--- config.mk ---
export PLATFORM = asap7
export DESIGN_NAME = uart_csr_fifo
export DESIGN_NICKNAME = d
export VERILOG_FILES = /design/src/rtl/uart_csr_fifo.sv
export SDC_FILE = /design/constraint.sdc
export NUM_CORES = 1
export LEC_CHECK = 0
export BUFFER_PORTS_ARGS = -buffer_cell BUFx4_ASAP7_75t_R
export CORE_MARGIN = 1.2
export CORE_UTILIZATION = 46
export CORNER = TC
export CTS_BUF_LIST = BUFx4_ASAP7_75t_R BUFx8_ASAP7_75t_R
export DETAILED_ROUTE_END_ITERATION = 12
export PLACE_DENSITY = 0.67
export SLEW_MARGIN = 40
export SYNTH_ARGS = -nofsm -noshare
export SYNTH_HDL_FRONTEND = slang
export SYNTH_SLANG_ARGS = --single-unit
--- constraint.sdc ---
# times in ps, capacitances in fF
create_clock -name clk -period 370 [get_ports clk]
set_input_delay 18.5 -clock clk [delete_from_list [all_inputs] [get_ports clk]]
set_output_delay 18.5 -clock clk [all_outputs]
set_load 1 [all_outputs]
--- src/rtl/uart_csr_fifo.sv ---
// -----------------------------------------------------------------------------
// uart_csr_fifo
//
// APB register block for the UART. It holds the UART configuration and control
// bits, a TX byte FIFO that feeds the transmitter over a valid/ready handshake,
// an RX byte FIFO that is filled by the receiver's one-cycle strobe, and an
// optional sticky interrupt block.
//
// Register map (byte addresses; paddr_i[ADDR_W-1:5] must be zero):
//   0x00 TXDATA   W   push pwdata_i[7:0] into the TX FIFO (lane 0 required)
//   0x04 RXDATA   R   pop the RX FIFO head
//   0x08 CFG      RW  [1:0] data bits, [2] stop bits, [3] parity en, [4] type
//   0x0C CTRL     RW  [0] tx_en; [1] TX flush, [2] RX flush (write-1 pulses)
//   0x10 STT      R   FIFO flags [3:0], TX count [15:8], RX count [23:16]
//   0x14 INT_EN   RW  interrupt enables [3:0]         (UART_CSR_IRQ_EN only)
//   0x18 INT_STAT W1C sticky interrupt events [3:0]   (UART_CSR_IRQ_EN only)
//
// Optional feature macro: UART_CSR_IRQ_EN. Without it, 0x14/0x18 are unmapped
// and irq_o is tied low.
//
// Ports:
//   clk, reset_n                       clock, async active-low reset
//   psel_i, penable_i, pwrite_i        APB control
//   paddr_i, pwdata_i, pstrb_i         APB address, write data, byte lanes
//   prdata_o, pready_o, pslverr_o      APB response (zero wait states)
//   tx_data_o, tx_valid_o, tx_ready_i  TX byte stream toward the transmitter
//   rx_data_i, rx_valid_i, parity_error_i  received byte strobe and flag
//   data_bit_num_o, stop_bit_num_o, parity_en_o, parity_type_o  UART config
//   irq_o                              interrupt request
// -----------------------------------------------------------------------------
module uart_csr_fifo #(
  parameter int ADDR_W   = 12,
  parameter int TX_DEPTH = 8,
  parameter int RX_DEPTH = 8
) (
  input  logic              clk,
  input  logic              reset_n,
  input  logic              psel_i,
  input  logic              penable_i,
  input  logic              pwrite_i,
  input  logic [ADDR_W-1:0] paddr_i,
  input  logic [31:0]       pwdata_i,
  input  logic [3:0]        pstrb_i,
  output logic [31:0]       prdata_o,
  output logic              pready_o,
  output logic              pslverr_o,
  output logic [7:0]        tx_data_o,
  output logic              tx_valid_o,
  input  logic              tx_ready_i,
  input  logic [7:0]        rx_data_i,
  input  logic              rx_valid_i,
  input  logic              parity_error_i,
  output logic [1:0]        data_bit_num_o,
  output logic              stop_bit_num_o,
  output logic              parity_en_o,
  output logic              parity_type_o,
  output logic              irq_o
);

  localparam int TX_AW = $clog2(TX_DEPTH);
  localparam int RX_AW = $clog2(RX_DEPTH);
  localparam int TX_CW = TX_AW + 1;
  localparam int RX_CW = RX_AW + 1;

  localparam logic [4:0] ADDR_TXDATA   = 5'h00;
  localparam logic [4:0] ADDR_RXDATA   = 5'h04;
  localparam logic [4:0] ADDR_CFG      = 5'h08;
  localparam logic [4:0] ADDR_CTRL     = 5'h0C;
  localparam logic [4:0] ADDR_STT      = 5'h10;
  localparam logic [4:0] ADDR_INT_EN   = 5'h14;
  localparam logic [4:0] ADDR_INT_STAT = 5'h18;

  // ---------------------------------------------------------------------------
  // APB decode
  // ---------------------------------------------------------------------------
  logic acc, apb_wr, apb_rd, addr_hi_ok;
  logic sel_tx, sel_rx, sel_cfg, sel_ctrl;

  assign acc        = psel_i & penable_i;
  assign apb_wr     = acc & pwrite_i;
  assign apb_rd     = acc & ~pwrite_i;
  assign addr_hi_ok = (paddr_i[ADDR_W-1:5] == '0);
  assign sel_tx     = addr_hi_ok & (paddr_i[4:0] == ADDR_TXDATA);
  assign sel_rx     = addr_hi_ok & (paddr_i[4:0] == ADDR_RXDATA);
  assign sel_cfg    = addr_hi_ok & (paddr_i[4:0] == ADDR_CFG);
  assign sel_ctrl   = addr_hi_ok & (paddr_i[4:0] == ADDR_CTRL);

  // Only byte lane 0 carries any writable bits in this map.
  logic ctrl_wr, tx_flush, rx_flush;
  assign ctrl_wr  = apb_wr & sel_ctrl & pstrb_i[0];
  assign tx_flush = ctrl_wr & pwdata_i[1];
  assign rx_flush = ctrl_wr & pwdata_i[2];

  // ---------------------------------------------------------------------------
  // CFG / CTRL registers
  // ---------------------------------------------------------------------------
  logic [4:0] cfg_q;
  logic       tx_en_q;

  // NOTE: state is updated with non-blocking assignments so every flop samples
  // pre-edge values regardless of the order the blocks are evaluated in.
  always_ff @(posedge clk or negedge reset_n) begin
    if (!reset_n) begin
      cfg_q   <= '0;
      tx_en_q <= 1'b0;
    end else begin
      if (apb_wr & sel_cfg & pstrb_i[0]) cfg_q <= pwdata_i[4:0];
      if (ctrl_wr)                       tx_en_q <= pwdata_i[0];
    end
  end

  assign data_bit_num_o = cfg_q[1:0];
  assign stop_bit_num_o = cfg_q[2];
  assign parity_en_o    = cfg_q[3];
  assign parity_type_o  = cfg_q[4];

  // ---------------------------------------------------------------------------
  // TX FIFO
  // ---------------------------------------------------------------------------
  logic [7:0]       tx_mem_q [TX_DEPTH];
  logic [TX_AW-1:0] tx_wptr_q, tx_rptr_q;
  logic [TX_CW-1:0] tx_cnt_q;
  logic             tx_empty, tx_full, tx_push, tx_pop;

  assign tx_empty   = (tx_cnt_q == '0);
  assign tx_full    = (tx_cnt_q == TX_CW'(TX_DEPTH));
  // Fullness is judged at the start of the cycle, so a same-cycle pop does
  // not make room for an APB push.
  assign tx_push    = apb_wr & sel_tx & pstrb_i[0] & ~tx_full;
  assign tx_valid_o = tx_en_q & ~tx_empty;
  assign tx_pop     = tx_valid_o & tx_ready_i;
  assign tx_data_o  = tx_empty ? 8'h00 : tx_mem_q[tx_rptr_q];

  always_ff @(posedge clk or negedge reset_n) begin
    if (!reset_n) begin
      tx_wptr_q <= '0;
      tx_rptr_q <= '0;
      tx_cnt_q  <= '0;
    end else if (tx_flush) begin
      tx_wptr_q <= '0;
      tx_rptr_q <= '0;
      tx_cnt_q  <= '0;
    end else begin
      if (tx_push) tx_wptr_q <= tx_wptr_q + 1'b1;
      if (tx_pop)  tx_rptr_q <= tx_rptr_q + 1'b1;
      tx_cnt_q <= tx_cnt_q + TX_CW'(tx_push) - TX_CW'(tx_pop);
    end
  end

  // NOTE: FIFO storage has no reset; the count/pointers define which entries
  // are meaningful, and outputs are masked to 0 while the FIFO is empty.
  always_ff @(posedge clk) begin
    if (tx_push) tx_mem_q[tx_wptr_q] <= pwdata_i[7:0];
  end

  // ---------------------------------------------------------------------------
  // RX FIFO
  // ---------------------------------------------------------------------------
  logic [7:0]       rx_mem_q [RX_DEPTH];
  logic [RX_AW-1:0] rx_wptr_q, rx_rptr_q;
  logic [RX_CW-1:0] rx_cnt_q;
  logic             rx_empty, rx_full, rx_push, rx_pop, rx_ovf;

  assign rx_empty = (rx_cnt_q == '0);
  assign rx_full  = (rx_cnt_q == RX_CW'(RX_DEPTH));
  assign rx_pop   = apb_rd & sel_rx & ~rx_empty;
  // A pop in the same cycle frees the slot the incoming byte needs.
  assign rx_push  = rx_valid_i & (~rx_full | rx_pop);
  assign rx_ovf   = rx_valid_i & rx_full & ~rx_pop;

  always_ff @(posedge clk or negedge reset_n) begin
    if (!reset_n) begin
      rx_wptr_q <= '0;
      rx_rptr_q <= '0;
      rx_cnt_q  <= '0;
    end else if (rx_flush) begin
      rx_wptr_q <= '0;
      rx_rptr_q <= '0;
      rx_cnt_q  <= '0;
    end else begin
      if (rx_push) rx_wptr_q <= rx_wptr_q + 1'b1;
      if (rx_pop)  rx_rptr_q <= rx_rptr_q + 1'b1;
      rx_cnt_q <= rx_cnt_q + RX_CW'(rx_push) - RX_CW'(rx_pop);
    end
  end

  always_ff @(posedge clk) begin
    if (rx_push) rx_mem_q[rx_wptr_q] <= rx_data_i;
  end

  // ---------------------------------------------------------------------------
  // Interrupts
  // ---------------------------------------------------------------------------
`ifdef UART_CSR_IRQ_EN
  logic [3:0] int_en_q, int_stat_q, int_set, int_clr;
  logic       sel_int_en, sel_int_stat;

  assign sel_int_en   = addr_hi_ok & (paddr_i[4:0] == ADDR_INT_EN);
  assign sel_int_stat = addr_hi_ok & (paddr_i[4:0] == ADDR_INT_STAT);

  assign int_set[0] = rx_push & ~rx_flush;
  assign int_set[1] = tx_pop & (tx_cnt_q == TX_CW'(1)) & ~tx_push & ~tx_flush;
  assign int_set[2] = rx_ovf;
  assign int_set[3] = rx_valid_i & parity_error_i;
  assign int_clr    = (apb_wr & sel_int_stat & pstrb_i[0]) ? pwdata_i[3:0] : 4'h0;

  always_ff @(posedge clk or negedge reset_n) begin
    if (!reset_n) begin
      int_en_q   <= '0;
      int_stat_q <= '0;
    end else begin
      if (apb_wr & sel_int_en & pstrb_i[0]) int_en_q <= pwdata_i[3:0];
      // A new event on the same edge as a write-1-clear keeps the bit set.
      int_stat_q <= (int_stat_q & ~int_clr) | int_set;
    end
  end

  assign irq_o = |(int_stat_q & int_en_q);
`else
  logic unused_irq_inputs;
  assign unused_irq_inputs = parity_error_i;
  assign irq_o = 1'b0;
`endif

  // ---------------------------------------------------------------------------
  // Read data / error mux
  // ---------------------------------------------------------------------------
  logic [31:0] rd_data;
  logic        rd_err;

  // NOTE: every always_comb output gets a default first so no path leaves it
  // unassigned, which would otherwise infer a latch.
  always_comb begin
    rd_data = '0;
    rd_err  = 1'b0;
    if (!addr_hi_ok) begin
      rd_err = 1'b1;
    end else begin
      case (paddr_i[4:0])
        ADDR_TXDATA: rd_err = pwrite_i & (~pstrb_i[0] | tx_full);
        ADDR_RXDATA: begin
          if (pwrite_i | rx_empty) rd_err  = 1'b1;
          else                     rd_data = {24'h0, rx_mem_q[rx_rptr_q]};
        end
        ADDR_CFG:  rd_data = {27'h0, cfg_q};
        ADDR_CTRL: rd_data = {31'h0, tx_en_q};
        ADDR_STT: begin
          if (pwrite_i) rd_err = 1'b1;
          else rd_data = {8'h0, 8'(rx_cnt_q), 8'(tx_cnt_q),
                          4'h0, rx_full, rx_empty, tx_full, tx_empty};
        end
`ifdef UART_CSR_IRQ_EN
        ADDR_INT_EN:   rd_data = {28'h0, int_en_q};
        ADDR_INT_STAT: rd_data = {28'h0, int_stat_q};
`endif
        default: rd_err = 1'b1;
      endcase
    end
  end

  assign prdata_o  = apb_rd ? rd_data : 32'h0;
  assign pslverr_o = acc & rd_err;
  assign pready_o  = 1'b1;

  logic unused_bus_bits;
  assign unused_bus_bits = ^{pwdata_i[31:8], pstrb_i[3:1]};

endmodule

; ---- Word level (Yosys, flattened, before mapping)
; Memory sizes are Yosys's and may differ from the RTL's.
; Index checks and enable logic that the tools add are counted.
[word_totals]
memories = 2
reg_bits = 26
in_bits = 64
out_inout_bits = 49
elab_cells = 89
mem_bits_rw = 128
[op_classes]
muxes = 24
n_bitwise = 32
add_sub_neg = 8
n_eq_ne = 6
reduce_logical = 9
[memory_table]
columns = memory, depth, width, rd, rd_clocked_by_memory_dff, write_ports, line
row1 = rx_mem_q, 8, 8, 1, 0, 1, 159  ; logic [7:0] rx_mem_q [RX_DEPTH];
row2 = tx_mem_q, 8, 8, 1, 0, 1, 120  ; logic [7:0] tx_mem_q [TX_DEPTH];
[ops]
columns = op, n
row1 = one-hot mux 20 bit (4 select lines), 1
row2 = two-way mux 20 bit, 2
row3 = two-way mux 32 bit, 1
row4 = two-way mux 3 bit, 8
row5 = bitwise AND 1 bit, 23
row6 = two-way mux 8 bit, 2
row7 = adder 3 x 1 -> 3 bit (second input constant), 4
row8 = equality test 5 x 4 -> 1 bit (second input constant), 2
row9 = adder 4 x 1 -> 4 bit, 2
row10 = equality test 4 bit (second input constant), 2
row11 = zero test 4 bit, 2
row12 = two-way mux 4 bit, 2
row13 = nonzero test 2 bit, 4
row14 = subtractor 4 x 1 -> 4 bit, 2
row15 = zero test 7 bit, 1
row16 = two-way mux 1 bit, 7
row17 = NOT 1 bit, 6
row18 = equality test 5 x 3 -> 1 bit (second input constant), 1
row19 = equality test 5 bit (second input constant), 1
row20 = zero test 5 bit, 1
row21 = one-hot mux 1 bit (4 select lines), 1
row22 = bitwise OR 1 bit, 3
row23 = OR reduction 2 bit, 1

; ---- Logic depth before layout (Yosys ltp)
; Gate-level depths: netlist of the first run.
[logic_depth]
depth_word = 9
mapped_depth = 10
mapped_depth_nobuf = 8

; ---- Worst setup path after synthesis of the first run
; No wires, ideal clock.
[synth_path]
kind = reg-to-reg
startpoint = register rx_cnt_q[2]
endpoint = register rx_cnt_q[2]
synth_period_minus_slack_ps = 351.0
required_ps = 351.0
path_slack_ps = 19.0
arrival_ps = 332.0
path_stages_with_launch = 10
setup_ps = 19.0
path_buffers = 1
cell_sequence = DFFASRHQNx1 -> AND4x1 -> OR4x1 -> BUFx6f -> NOR3x1 -> OAI21x1 -> FAx1 -> XNOR2x2 -> XNOR2x2 -> AND2x2
[synth_via]
elab_chain_len = 8
word_cells_on_any_way = 10
cone_classes = add/sub: 2 / eq/ne: 1 / mux: 1 / bitwise: 5 / reduce/logical: 1
[synth_rtl]
columns = element, line
row1 = from (decl), 161  ; logic [RX_CW-1:0] rx_cnt_q;
row2 = from (signal assigned), 183  ; rx_cnt_q <= rx_cnt_q + RX_CW'(rx_push) - RX_CW'(rx_pop);
row3 = zero test 4 bit, 164  ; assign rx_empty = (rx_cnt_q == '0);
row4 = NOT 1 bit, 166  ; assign rx_pop = apb_rd & sel_rx & ~rx_empty;
row5 = bitwise AND 1 bit, 166
row6 = bitwise OR 1 bit, 168  ; assign rx_push = rx_valid_i & (~rx_full | rx_pop);
row7 = bitwise AND 1 bit, 168
row8 = adder 4 x 1 -> 4 bit, 183
row9 = subtractor 4 x 1 -> 4 bit (*), 183
row10 = two-way mux 4 bit (*), 176  ; end else if (rx_flush) begin
; Every way passes the cells marked *; elsewhere a longest branch is shown, timed or not.
; A chain may end at the register's enable or synchronous reset.

; ---- Worst setup path after layout of the first run
[layout_path]
startpoint = register tx_rptr_q[0]
endpoint = output port tx_data_o[0]
[layout_via]
elab_chain_len = 2
[layout_rtl]
columns = element, line
row1 = from (decl), 121  ; logic [TX_AW-1:0] tx_wptr_q, tx_rptr_q;
row2 = from (signal assigned), 145  ; if (tx_pop) tx_rptr_q <= tx_rptr_q + 1'b1;
row3 = memory (8 x 8 bit), n/a
row4 = two-way mux 8 bit, 132  ; assign tx_data_o = tx_empty ? 8'h00 : tx_mem_q[tx_rptr_q];
row5 = to (decl), 47  ; output logic [7:0] tx_data_o,
; Every way passes these cells.

==> out/results.tsv, run 1 <==
metric	value	unit
setup_viol	4	
grt_pass1_vias	7727	
ys.warnings.count	1	
violations	negative setup slack	
crit_path_end_kind	output pin	
ir_drop	5259	µV
switching_share	32.87	%
drc	0	
cts-root-buf	BUFx4	
final_antenna_net_count	0	
relSlewSlack	54.87	%
rr_startpoint	rx_cnt_q[1]	
startpoint_type	register	
crit_path_max_fanout	64	
cts.sinks	154	
ys_seq_elements	154	
cp.arrival	364	ps
dieWidth	18.50	µm
start_util	46.65	%
cts-buffers-inserted	17	
netlist_area	119.2	µm²
vias	8657	
place_ws	35.63	ps
dp_cells	1143	
instances_no_fill	1222	
synth_cell_types	36	
clk_latency	80	ps
grt_overflow	0	
core-area	255.5	µm²
drtIter0Drc	242	
area_growth_syn_to_layout	13.97	%
wl_m4	257	µm
path_class	register to output pin	
cp_slowest_cell	DFFASRHQNx1	
holdCritStartpoint	rx_data_i[0]	
first_pass_iters	4	
track_usage	8.809	%
max_stage_delay	66	ps
h-tree-depth	4	
synth-async-reset-ratio	16.88	%
fillers	1390	
reg2regPathDepth	9	
clk_pin_slew	20	ps
wire_per_inst	2.077	µm
grt_start_max_net_pins	68	
netSwitchingPower	0.6127	mW
wl_m3	1144	µm
fin_ws	-12.88	ps
tritoncts	done	
critPathRequiredTime	352	ps
seq_area_frac_synth	39.58	%
setup_tns	-32.95	ps
combPwrFrac	39.1	%
clockBufferDepth	2	
fin_crit_sh	103.5	%
syn_inst	972	
worst_hold_path.endpoint	rx_mem_q[1][0]	
vias_per_cell	7.084	
clockPowerShare	20.1	%
yosysTopAreaCell	DFFHQNx1	
tightest_slew	144.4	ps
gp_congestion	0.5494	
wl_m2	1081	µm
ys.flop_type	DFFHQNx1	
yosys.area.top_type_share	31.31	%
whs_path_depth	4	
diodes	0	
ios	113	
avgSynthCellArea	0.1226	µm²
r2r_setup_slack	32	ps
grt_setup_unrepaired	true	
synth.most_common_cell	NAND2x1	
synth.top_cells.by_area	DFFHQNx1, NAND2x1, DFFASRHQNx1	
grt_pass1_wl	3903	µm
fin_hold_ws	4.476	ps
path_cells	BUFx10, OA211x2, OR3x1, AND3x1, BUFx4	
drive_above_1_share	34.60	%
maxCapViolations	0	
drv_slew	0	
max_freq	2612	MHz
synth_common_cells	NAND2x1, DFFHQNx1, INVx1	
p_per_area	13720	nW/µm²
hold_viol	0	
cell_internal_pwr	1.251	mW
status	finished with violations	
routed_wl	2538	µm
hp-class	input pin to register	
final_nets	1157	
finClkSkew	6.494	ps
portBuffers	66	
dp_hpwl	1650	µm
power_leakage	128.1	nW
regToRegEndpoint	rx_cnt_q[2]	
seq_power_share	40.8	%
core.rowCount	59	
die_area	342.1	µm²
fin_crit	382.9	ps
die_h	18.50	µm
-- how the worst max path moves through the flow --
stage	start	endpoint	slack, ps	cells past startpoint
CTS	rx_rptr_q[0]	prdata_o[3]	-0.9	7
finish	tx_rptr_q[0]	tx_data_o[0]	-13	5
global route	rx_rptr_q[0]	prdata_o[3]	-5	7
floorplan	rx_cnt_q[2]	rx_cnt_q[2]	19	9
global placement	paddr_i[10]	rx_cnt_q[2]	36	9
detailed placement	paddr_i[10]	rx_cnt_q[2]	36	9
-- placed cells by master, fill, tap and decap left out, types with 7 or more instances in the layout --
cell type / Yosys / layout
INVx1: 128 / 126
NAND2x1: 148 / 147
DFFHQNx1: 128 / 128
AND3x1: 98 / 98
XNOR2x2: 7 / 7
DFFASRHQNx1: 26 / 26
OA21x2: 82 / 82
OR4x1: 9 / 9
OAI21x1: 7 / 7
AO21x2: 30 / 30
AO21x1: 48 / 48
AND2x2: 11 / 11
OR3x1: 39 / 39
BUFx4: 0 / 68
INVx3: 0 / 7
BUFx2: 58 / 37
BUFx8: 0 / 16
BUFx3: 13 / 28
TIELOx1: 1 / 17
OR5x1: 11 / 11
TIEHIx1: 1 / 27
OA211x2: 65 / 65
NOR2x1: 17 / 16
-- power groups by stage --
stage	sequential (mW)	clock [mW]	combinational [mW]
6_report	0.761	0.375	0.728
5_1_grt	0.766	0.392	0.763
4_1_cts	0.762	0.377	0.723
3_5_place_dp	0.785	0	0.696
3_3_place_gp	0.785	0	0.692
2_1_floorplan	0.774	0	0.586
-- logic make-up after synthesis --
group                    Yosys count  share of synthesized area (%)
AND/OR/NAND/NOR                  356                          27.28
AO/OA/AOI/OAI                    240                          21.09
buffers and inverters            209                          10.42
flip-flops                       154                          39.58
XOR/XNOR                           9                          1.211
adder cells (fa/ha/maj)            2                         0.3425
other                              2                        0.07339
-- registers in the layout, summed over array words and instances, names as in the netlist --
name / flops
rx_mem_q: 64
tx_mem_q: 64
cfg_q: 5
rx_cnt_q: 4
tx_cnt_q: 4
rx_rptr_q: 3
rx_wptr_q: 3
tx_rptr_q: 3
tx_wptr_q: 3
tx_en_q: 1
-- routing by layer --
metal	track usage, %	part of all wire (%)
M2	22.31	43
M3	16.22	45
M4	2.593	10
M5	2.072	2.2
M6	0	0
M7	0	0
-- worst max-delay path, delay by kind of cell (launching register included) --
family / cells / cell delay (ps)
flip-flops: 1 / 66
buffers and inverters: 2 / 62
AO/OA/AOI/OAI: 1 / 62
AND/OR/NAND/NOR: 2 / 51
-- timing repair --
| item | in CTS | in global routing |
|---|---|---|
| setup buffers | 4 | 3 |
| setup endpoints to repair | 13 | 14 |
| hold buffers | 35 | 2 |
| endpoints found under the hold margin | 167 | 5 |
| gates resized for setup | 8 | 12 |
| pin swaps | 3 | 1 |
| cloned | 0 | 3 |
-- cell type report --
class / instances / area, µm² / area share (%)
sequential: 154 / 47.18 / 34.73
clock inverter: 14 / 1.633 / 1.202
multi-input combinational: 607 / 59.63 / 43.90
timing repair buffer: 139 / 13.40 / 9.864
tie: 44 / 1.925 / 1.417
clock buffer: 18 / 3.003 / 2.211
tap: 118 / 3.441 / 2.533
inverter: 128 / 5.628 / 4.143
-- per-stage QoR --
stage | util [%] | power, mW | area (µm²)
2_1_floorplan | - | 1.361 | 121.0
3_3_place_gp | 49.67 | 1.477 | 126.9
3_5_place_dp | 49.67 | 1.481 | 126.9
4_1_cts | 52.73 | 1.863 | 134.7
5_1_grt | 53.17 | 1.921 | 135.8
6_report | 53.17 | 1.864 | 135.8
No activity file was read; power rests on OpenSTA's default activity.
==> run 2, diff against run 1 <==
CORE_MARGIN = default   (was 1.2)
CORE_UTILIZATION = 60   (was 46)
PLACE_DENSITY = 0.83   (was 0.67)
SKIP_LAST_GASP = 1   (was default)
==> out/results.tsv, run 2 (synthesis results as in run 1) <==
metric	value	unit	change
fin_crit	366.0	ps	-16.92 ps
dp_cells	1126		-1.5%
die_area	259.0	µm²	-24%
start_util	61.65	%	+15 points
cts-root-buf	BUFx4		
power_leakage	128.8	nW	+0.61%
crit_path_max_fanout	67		+4.7%
cell_internal_pwr	1.256	mW	+0.42%
first_pass_iters	4		unchanged
wl_m3	1169	µm	+2.2%
top_regs	rx_mem_q: 64 flops, tx_mem_q: 64 flops, cfg_q: 5 flops		
p_per_area	13740	nW/µm²	+0.15%
mostFrequentLayoutCell	NAND2x1		
wl_m4	307	µm	+19%
final_antenna_net_count	0		unchanged
crit_path_end_kind	output pin		
status	completed		
grt_pass1_vias	7891		+2.1%
drtIter0Drc	247		+2.1%
combPwrFrac	39.3	%	+0.2 points
setup_viol	0		-4
seq_power_share	40.7	%	about the same
area_growth_syn_to_layout	13.91	%	about the same
dieWidth	16.09	µm	-13%
wl_m2	910	µm	-16%
startpoint_type	register		
h-tree-depth	4		unchanged
vias	8820		+1.9%
hp-class	input pin to async pin		
max_freq	2733	MHz	+4.6%
tritoncts	done		
portBuffers	66		unchanged
final_nets	1159		+0.17%
most-common-layout-cells	NAND2x1, DFFHQNx1, INVx1		
area.sequential	47.18	µm²	unchanged
grt_start_max_net_pins	68		unchanged
setup_tns	0	ps	+32.95 ps
cp.arrival	347	ps	-17 ps
finClkSkew	5.147	ps	-1.347 ps
track_usage	11.41	%	+2.6 points
grt_setup_unrepaired	true		
clk_pin_slew	19	ps	about the same
clockBufferDepth	2		unchanged
multi_input_area	59.63	µm²	unchanged
clockPowerShare	20.1	%	about the same
fillers	1011		-27%
clk_latency	80	ps	about the same
drive_above_1_share	34.63	%	about the same
core-area	193.3	µm²	-24%
critPathRequiredTime	352	ps	about the same
maxCapViolations	0		unchanged
routed_wl	2443	µm	-3.7%
drc	0		unchanged
dp_hpwl	1589	µm	-3.7%
cts.sinks	154		unchanged
fin_crit_sh	98.91	%	-4.6 points
drv_slew	0		unchanged
grt_overflow	0		unchanged
instances_no_fill	1208		-1.1%
core.rowCount	51		-14%
vias_per_cell	7.301		+3.1%
die_h	16.09	µm	-13%
switching_share	32.66	%	-0.22 points
post-route-util	70.23	%	+17 points
ios	113		unchanged
totalPowerFinal	1.866	mW	about the same
netSwitchingPower	0.6092	mW	-0.56%
tightest_slew	120.3	ps	-24.11 ps
ir_drop	7363	µV	+40%
path_class	register to output pin		
relSlewSlack	62.41	%	+7.5 points
grt_pass1_wl	3849	µm	-1.4%
cts-buffers-inserted	17		unchanged
gp_congestion	0.5718		+4.1%
diodes	0		unchanged
hold_viol	0		unchanged
wire_per_inst	2.022	µm	-2.6%
[run 2: cell types whose count changed in the layout (fill, tap and decap cells not counted), moves of 2 or more]
cell,change
BUFx2,+3
INVx6,-2
INVx4,+4
BUFx6f,+3
BUFx3,-3
INVx3,-3
[run 2: timing repair]
item                       4_1_cts  5_1_grt
setup endpoints to repair        6       12
setup buffers                    4        2
hold buffers                    33        7
resized for setup                9       14
hold endpoints to repair       165       15
pin swaps                        0        4
gates cloned                     3        1
[run 2: final cells by class]
| cell class | count | share of cell area, % |
|---|---|---|
| clock buffer | 18 | 2.266 |
| clock inverter | 14 | 1.192 |
| inverter | 128 | 4.145 |
| multi-input combinational | 607 | 43.92 |
| sequential | 154 | 34.75 |
| tap | 102 | 2.191 |
| tie | 44 | 1.418 |
| timing repair buffer | 141 | 10.12 |
[run 2: worst max-delay path, cell delays in order (launching register included)]
cell	delay, ps
DFFASRHQNx1	61
BUFx12	40
OA211x2	55
OR3x1	31
AND3x1	21
BUFx4	28
[run 2: path summary, 6_finish.rpt]
check                      depth (start not counted)  slack, ps              to      startpoint
max                                                5          4    tx_data_o[4]    tx_rptr_q[0]
min                                                4          3    tx_rptr_q[0]         reset_n
max reg2reg                                        8         25     tx_cnt_q[2]     tx_cnt_q[2]
min reg2reg                                        2         65  rx_mem_q[1][0]  rx_mem_q[1][0]
max in group asynchronous                          4        328     rx_cnt_q[3]         reset_n
min in group clk                                   4          5  rx_mem_q[2][2]    rx_data_i[2]
[run 2: power by group through the flow]
stage | clock network, mW | logic, mW | registers, mW
final | 0.374 | 0.733 | 0.759
after global routing | 0.391 | 0.764 | 0.765
after CTS | 0.375 | 0.723 | 0.760
after detailed placement | 0 | 0.704 | 0.781
after global placement | 0 | 0.696 | 0.780
after floorplan | 0 | 0.586 | 0.774
[run 2: stage by stage]
step | hold slack [ps] | setup slack [ps] | instance area (µm²)
3_5_place_dp | 32.87 | 24.40 | 126.3
2_1_floorplan | -2.663 | 19.00 | 121.0
4_1_cts | 0.2297 | 1.790 | 134.4
6_report | 3.482 | 4.038 | 135.8
5_1_grt | 2.051 | -1.231 | 135.8
3_3_place_gp | 31.39 | 31.60 | 126.3
[run 2: metal layers]
| layer | vias to the layer above | part of all wire [%] | GRT usage [%] |
|---|---|---|---|
| M7 | - | 0 | 0 |
| M3 | 642 | 48 | 22.59 |
| M6 | 0 | 0 | 0 |
| M5 | 0 | 2.3 | 2.485 |
| M2 | 4666 | 37 | 27.99 |
| M1 | 3438 | - | - |
| M4 | 74 | 13 | 2.470 |
==> run 3, diff against run 2 <==
CORE_UTILIZATION = 30   (was 60)
PLACE_DENSITY = default   (was 0.83)
==> out/results.tsv, run 3 (synthesis results as in run 1) <==
metric	value	unit	change
status	completed		
fin_crit_sh	98.03	%	-0.87 points
grt_pass1_wl	4053	µm	+5.3%
power_leakage	130.8	nW	+1.5%
drc	0		unchanged
cp.arrival	344	ps	-3 ps
cts-buffers-inserted	17		unchanged
maxCapViolations	0		unchanged
track_usage	6.680	%	-4.7 points
core-area	391.7	µm²	+100%
max_freq	2757	MHz	+0.89%
p_per_area	13660	nW/µm²	-0.58%
vias_per_cell	6.818		-6.6%
portBuffers	66		unchanged
path_cells	BUFx6f, BUFx10, NAND2x1, OA211x2, OR3x1, AND3x1, OA21x2, BUFx4		
reg2regPathDepth	9		+1
crit_path_max_fanout	6		-91%
final_nets	1171		+1.0%
cts-root-buf	BUFx4		
clk_latency	81	ps	+2 ps
core.rowCount	73		+43%
grt_pass1_vias	7711		-2.3%
relSlewSlack	60.76	%	-1.6 points
cp_top_family	buffers and inverters		
first_pass_iters	4		unchanged
gp_congestion	0.5399		-5.6%
hold_viol	0		unchanged
fin_crit	362.7	ps	-3.234 ps
path_buf_inv	3		+1
setup_viol	0		unchanged
startpoint_type	register		
routed_wl	2685	µm	+9.9%
dp_hpwl	1733	µm	+9.1%
h-tree-depth	4		unchanged
start_util	30.43	%	-31 points
area_growth_syn_to_layout	15.73	%	
ios	113		unchanged
die_h	21.93	µm	+36%
totalPowerFinal	1.884	mW	+1.0%
cts.sinks	154		unchanged
grt_overflow	0		unchanged
post-route-util	35.22	%	-35 points
most-common-layout-cells	NAND2x1, DFFHQNx1, INVx1		
drv_slew	0		unchanged
drtIter0Drc	184		-26%
finClkSkew	5.503	ps	+0.3563 ps
crit_path_end_kind	output pin		
grt_start_max_net_pins	41		-40%
regToRegEndpoint	rx_cnt_q[2]		
ir_drop	3018	µV	-59%
max_stage_delay	59	ps	-2 ps
tritoncts	done		
clk_pin_slew	17	ps	-2 ps
cp_slowest_cell	DFFASRHQNx1		
grt_setup_unrepaired	true		
clockBufferDepth	2		unchanged
fillers	1915		+89%
mostFrequentLayoutCell	NAND2x1		
diodes	0		unchanged
wire_per_inst	2.124	µm	+5.0%
final_antenna_net_count	0		unchanged
tightest_slew	125.6	ps	+5.277 ps
top_regs	rx_mem_q: 64 flops, tx_mem_q: 64 flops, cfg_q: 5 flops		
r2r_setup_slack	34	ps	+9 ps
path_class	register to output pin		
vias	8618		-2.3%
critPathRequiredTime	352	ps	about the same
dieWidth	21.93	µm	+36%
rr_startpoint	rx_cnt_q[2]		
hp-class	input pin to async pin		
drive_above_1_share	35.51	%	+0.88 points
die_area	481.0	µm²	+86%
[run 3: cell count changes in the layout (fill, tap and decap cells not counted), moves of 3 or more]
cell	previous run	this run
BUFx2	40	47
BUFx3	25	29
BUFx8	17	21
INVx4	4	0
BUFx4	67	70
INVx2	3	6
[run 3: area by class of cell]
| type | count | area (µm²) | share of cell area (%) |
|---|---|---|---|
| Multi-Input combinational cell | 607 | 59.68 | 43.26 |
| Inverter | 128 | 5.642 | 4.090 |
| Tie cell | 44 | 1.925 | 1.395 |
| Timing Repair Buffer | 153 | 14.71 | 10.66 |
| Tap cell | 146 | 4.257 | 3.086 |
| Clock inverter | 7 | 0.4666 | 0.3382 |
| Clock buffer | 25 | 4.082 | 2.960 |
| Sequential cell | 154 | 47.18 | 34.20 |
[run 3: what timing repair did]
action / 4_1_cts / 5_1_grt
pin swaps: 2 / 5
gates resized for setup: 11 / 14
hold buffers: 47 / 0
setup buffers: 5 / 4
cloned: 3 / 2
setup endpoints to repair: 9 / 15
endpoints found under the hold margin: 165 / 0
[run 3: worst min-delay path: stages]
cell and delay, ps:
BUFx2 13, BUFx2 15, BUFx4 21, BUFx2 53
[run 3: metrics by stage]
stage	setup WS (ps)	instance area, µm²	std cells	hold WS [ps]	setup TNS [ps]
final	7.272	137.9	1264	3.385	0
after global routing	-4.220	137.9	1264	0.4093	-13.28
after CTS	0.9272	136.7	1258	2.464	0
after detailed placement	23.78	127.6	1171	31.30	0
after global placement	24.52	127.6	1171	31.68	0
after floorplan	19.00	121.0	1014	-2.663	0
[run 3: metal layers]
layer	vias to the layer above	routed length [µm]	global-route usage, %
M3	370	1301	13.24
M5	0	75	1.905
M2	4718	1117	15.56
M4	68	191	1.841
M6	0	0	0
M1	3462	-	-
M7	-	0	0
[run 3: worst max-delay path by stage]
| stage | startpoint | end | slack (ps) | depth (start not counted) |
|---|---|---|---|---|
| 3_3_place_gp | paddr_i[10] | rx_cnt_q[2] | 25 | 9 |
| 4_1_cts | tx_cnt_q[3] | pslverr_o | 0.9 | 6 |
| 5_1_grt | rx_rptr_q[0] | prdata_o[0] | -4 | 8 |
| 3_5_place_dp | paddr_i[10] | rx_cnt_q[2] | 24 | 9 |
| 6_report | rx_rptr_q[0] | prdata_o[2] | 7 | 8 |
| 2_1_floorplan | rx_cnt_q[2] | rx_cnt_q[2] | 19 | 9 |
[run 3: power by group]
| part | total, mW | internal (mW) | switching (mW) | leakage (nW) |
|---|---|---|---|---|
| Clock | 0.395 | 0.215 | 0.180 | 5.95 |
| Combinational | 0.728 | 0.386 | 0.342 | 92.2 |
| Sequential | 0.761 | 0.692 | 0.0697 | 32.7 |
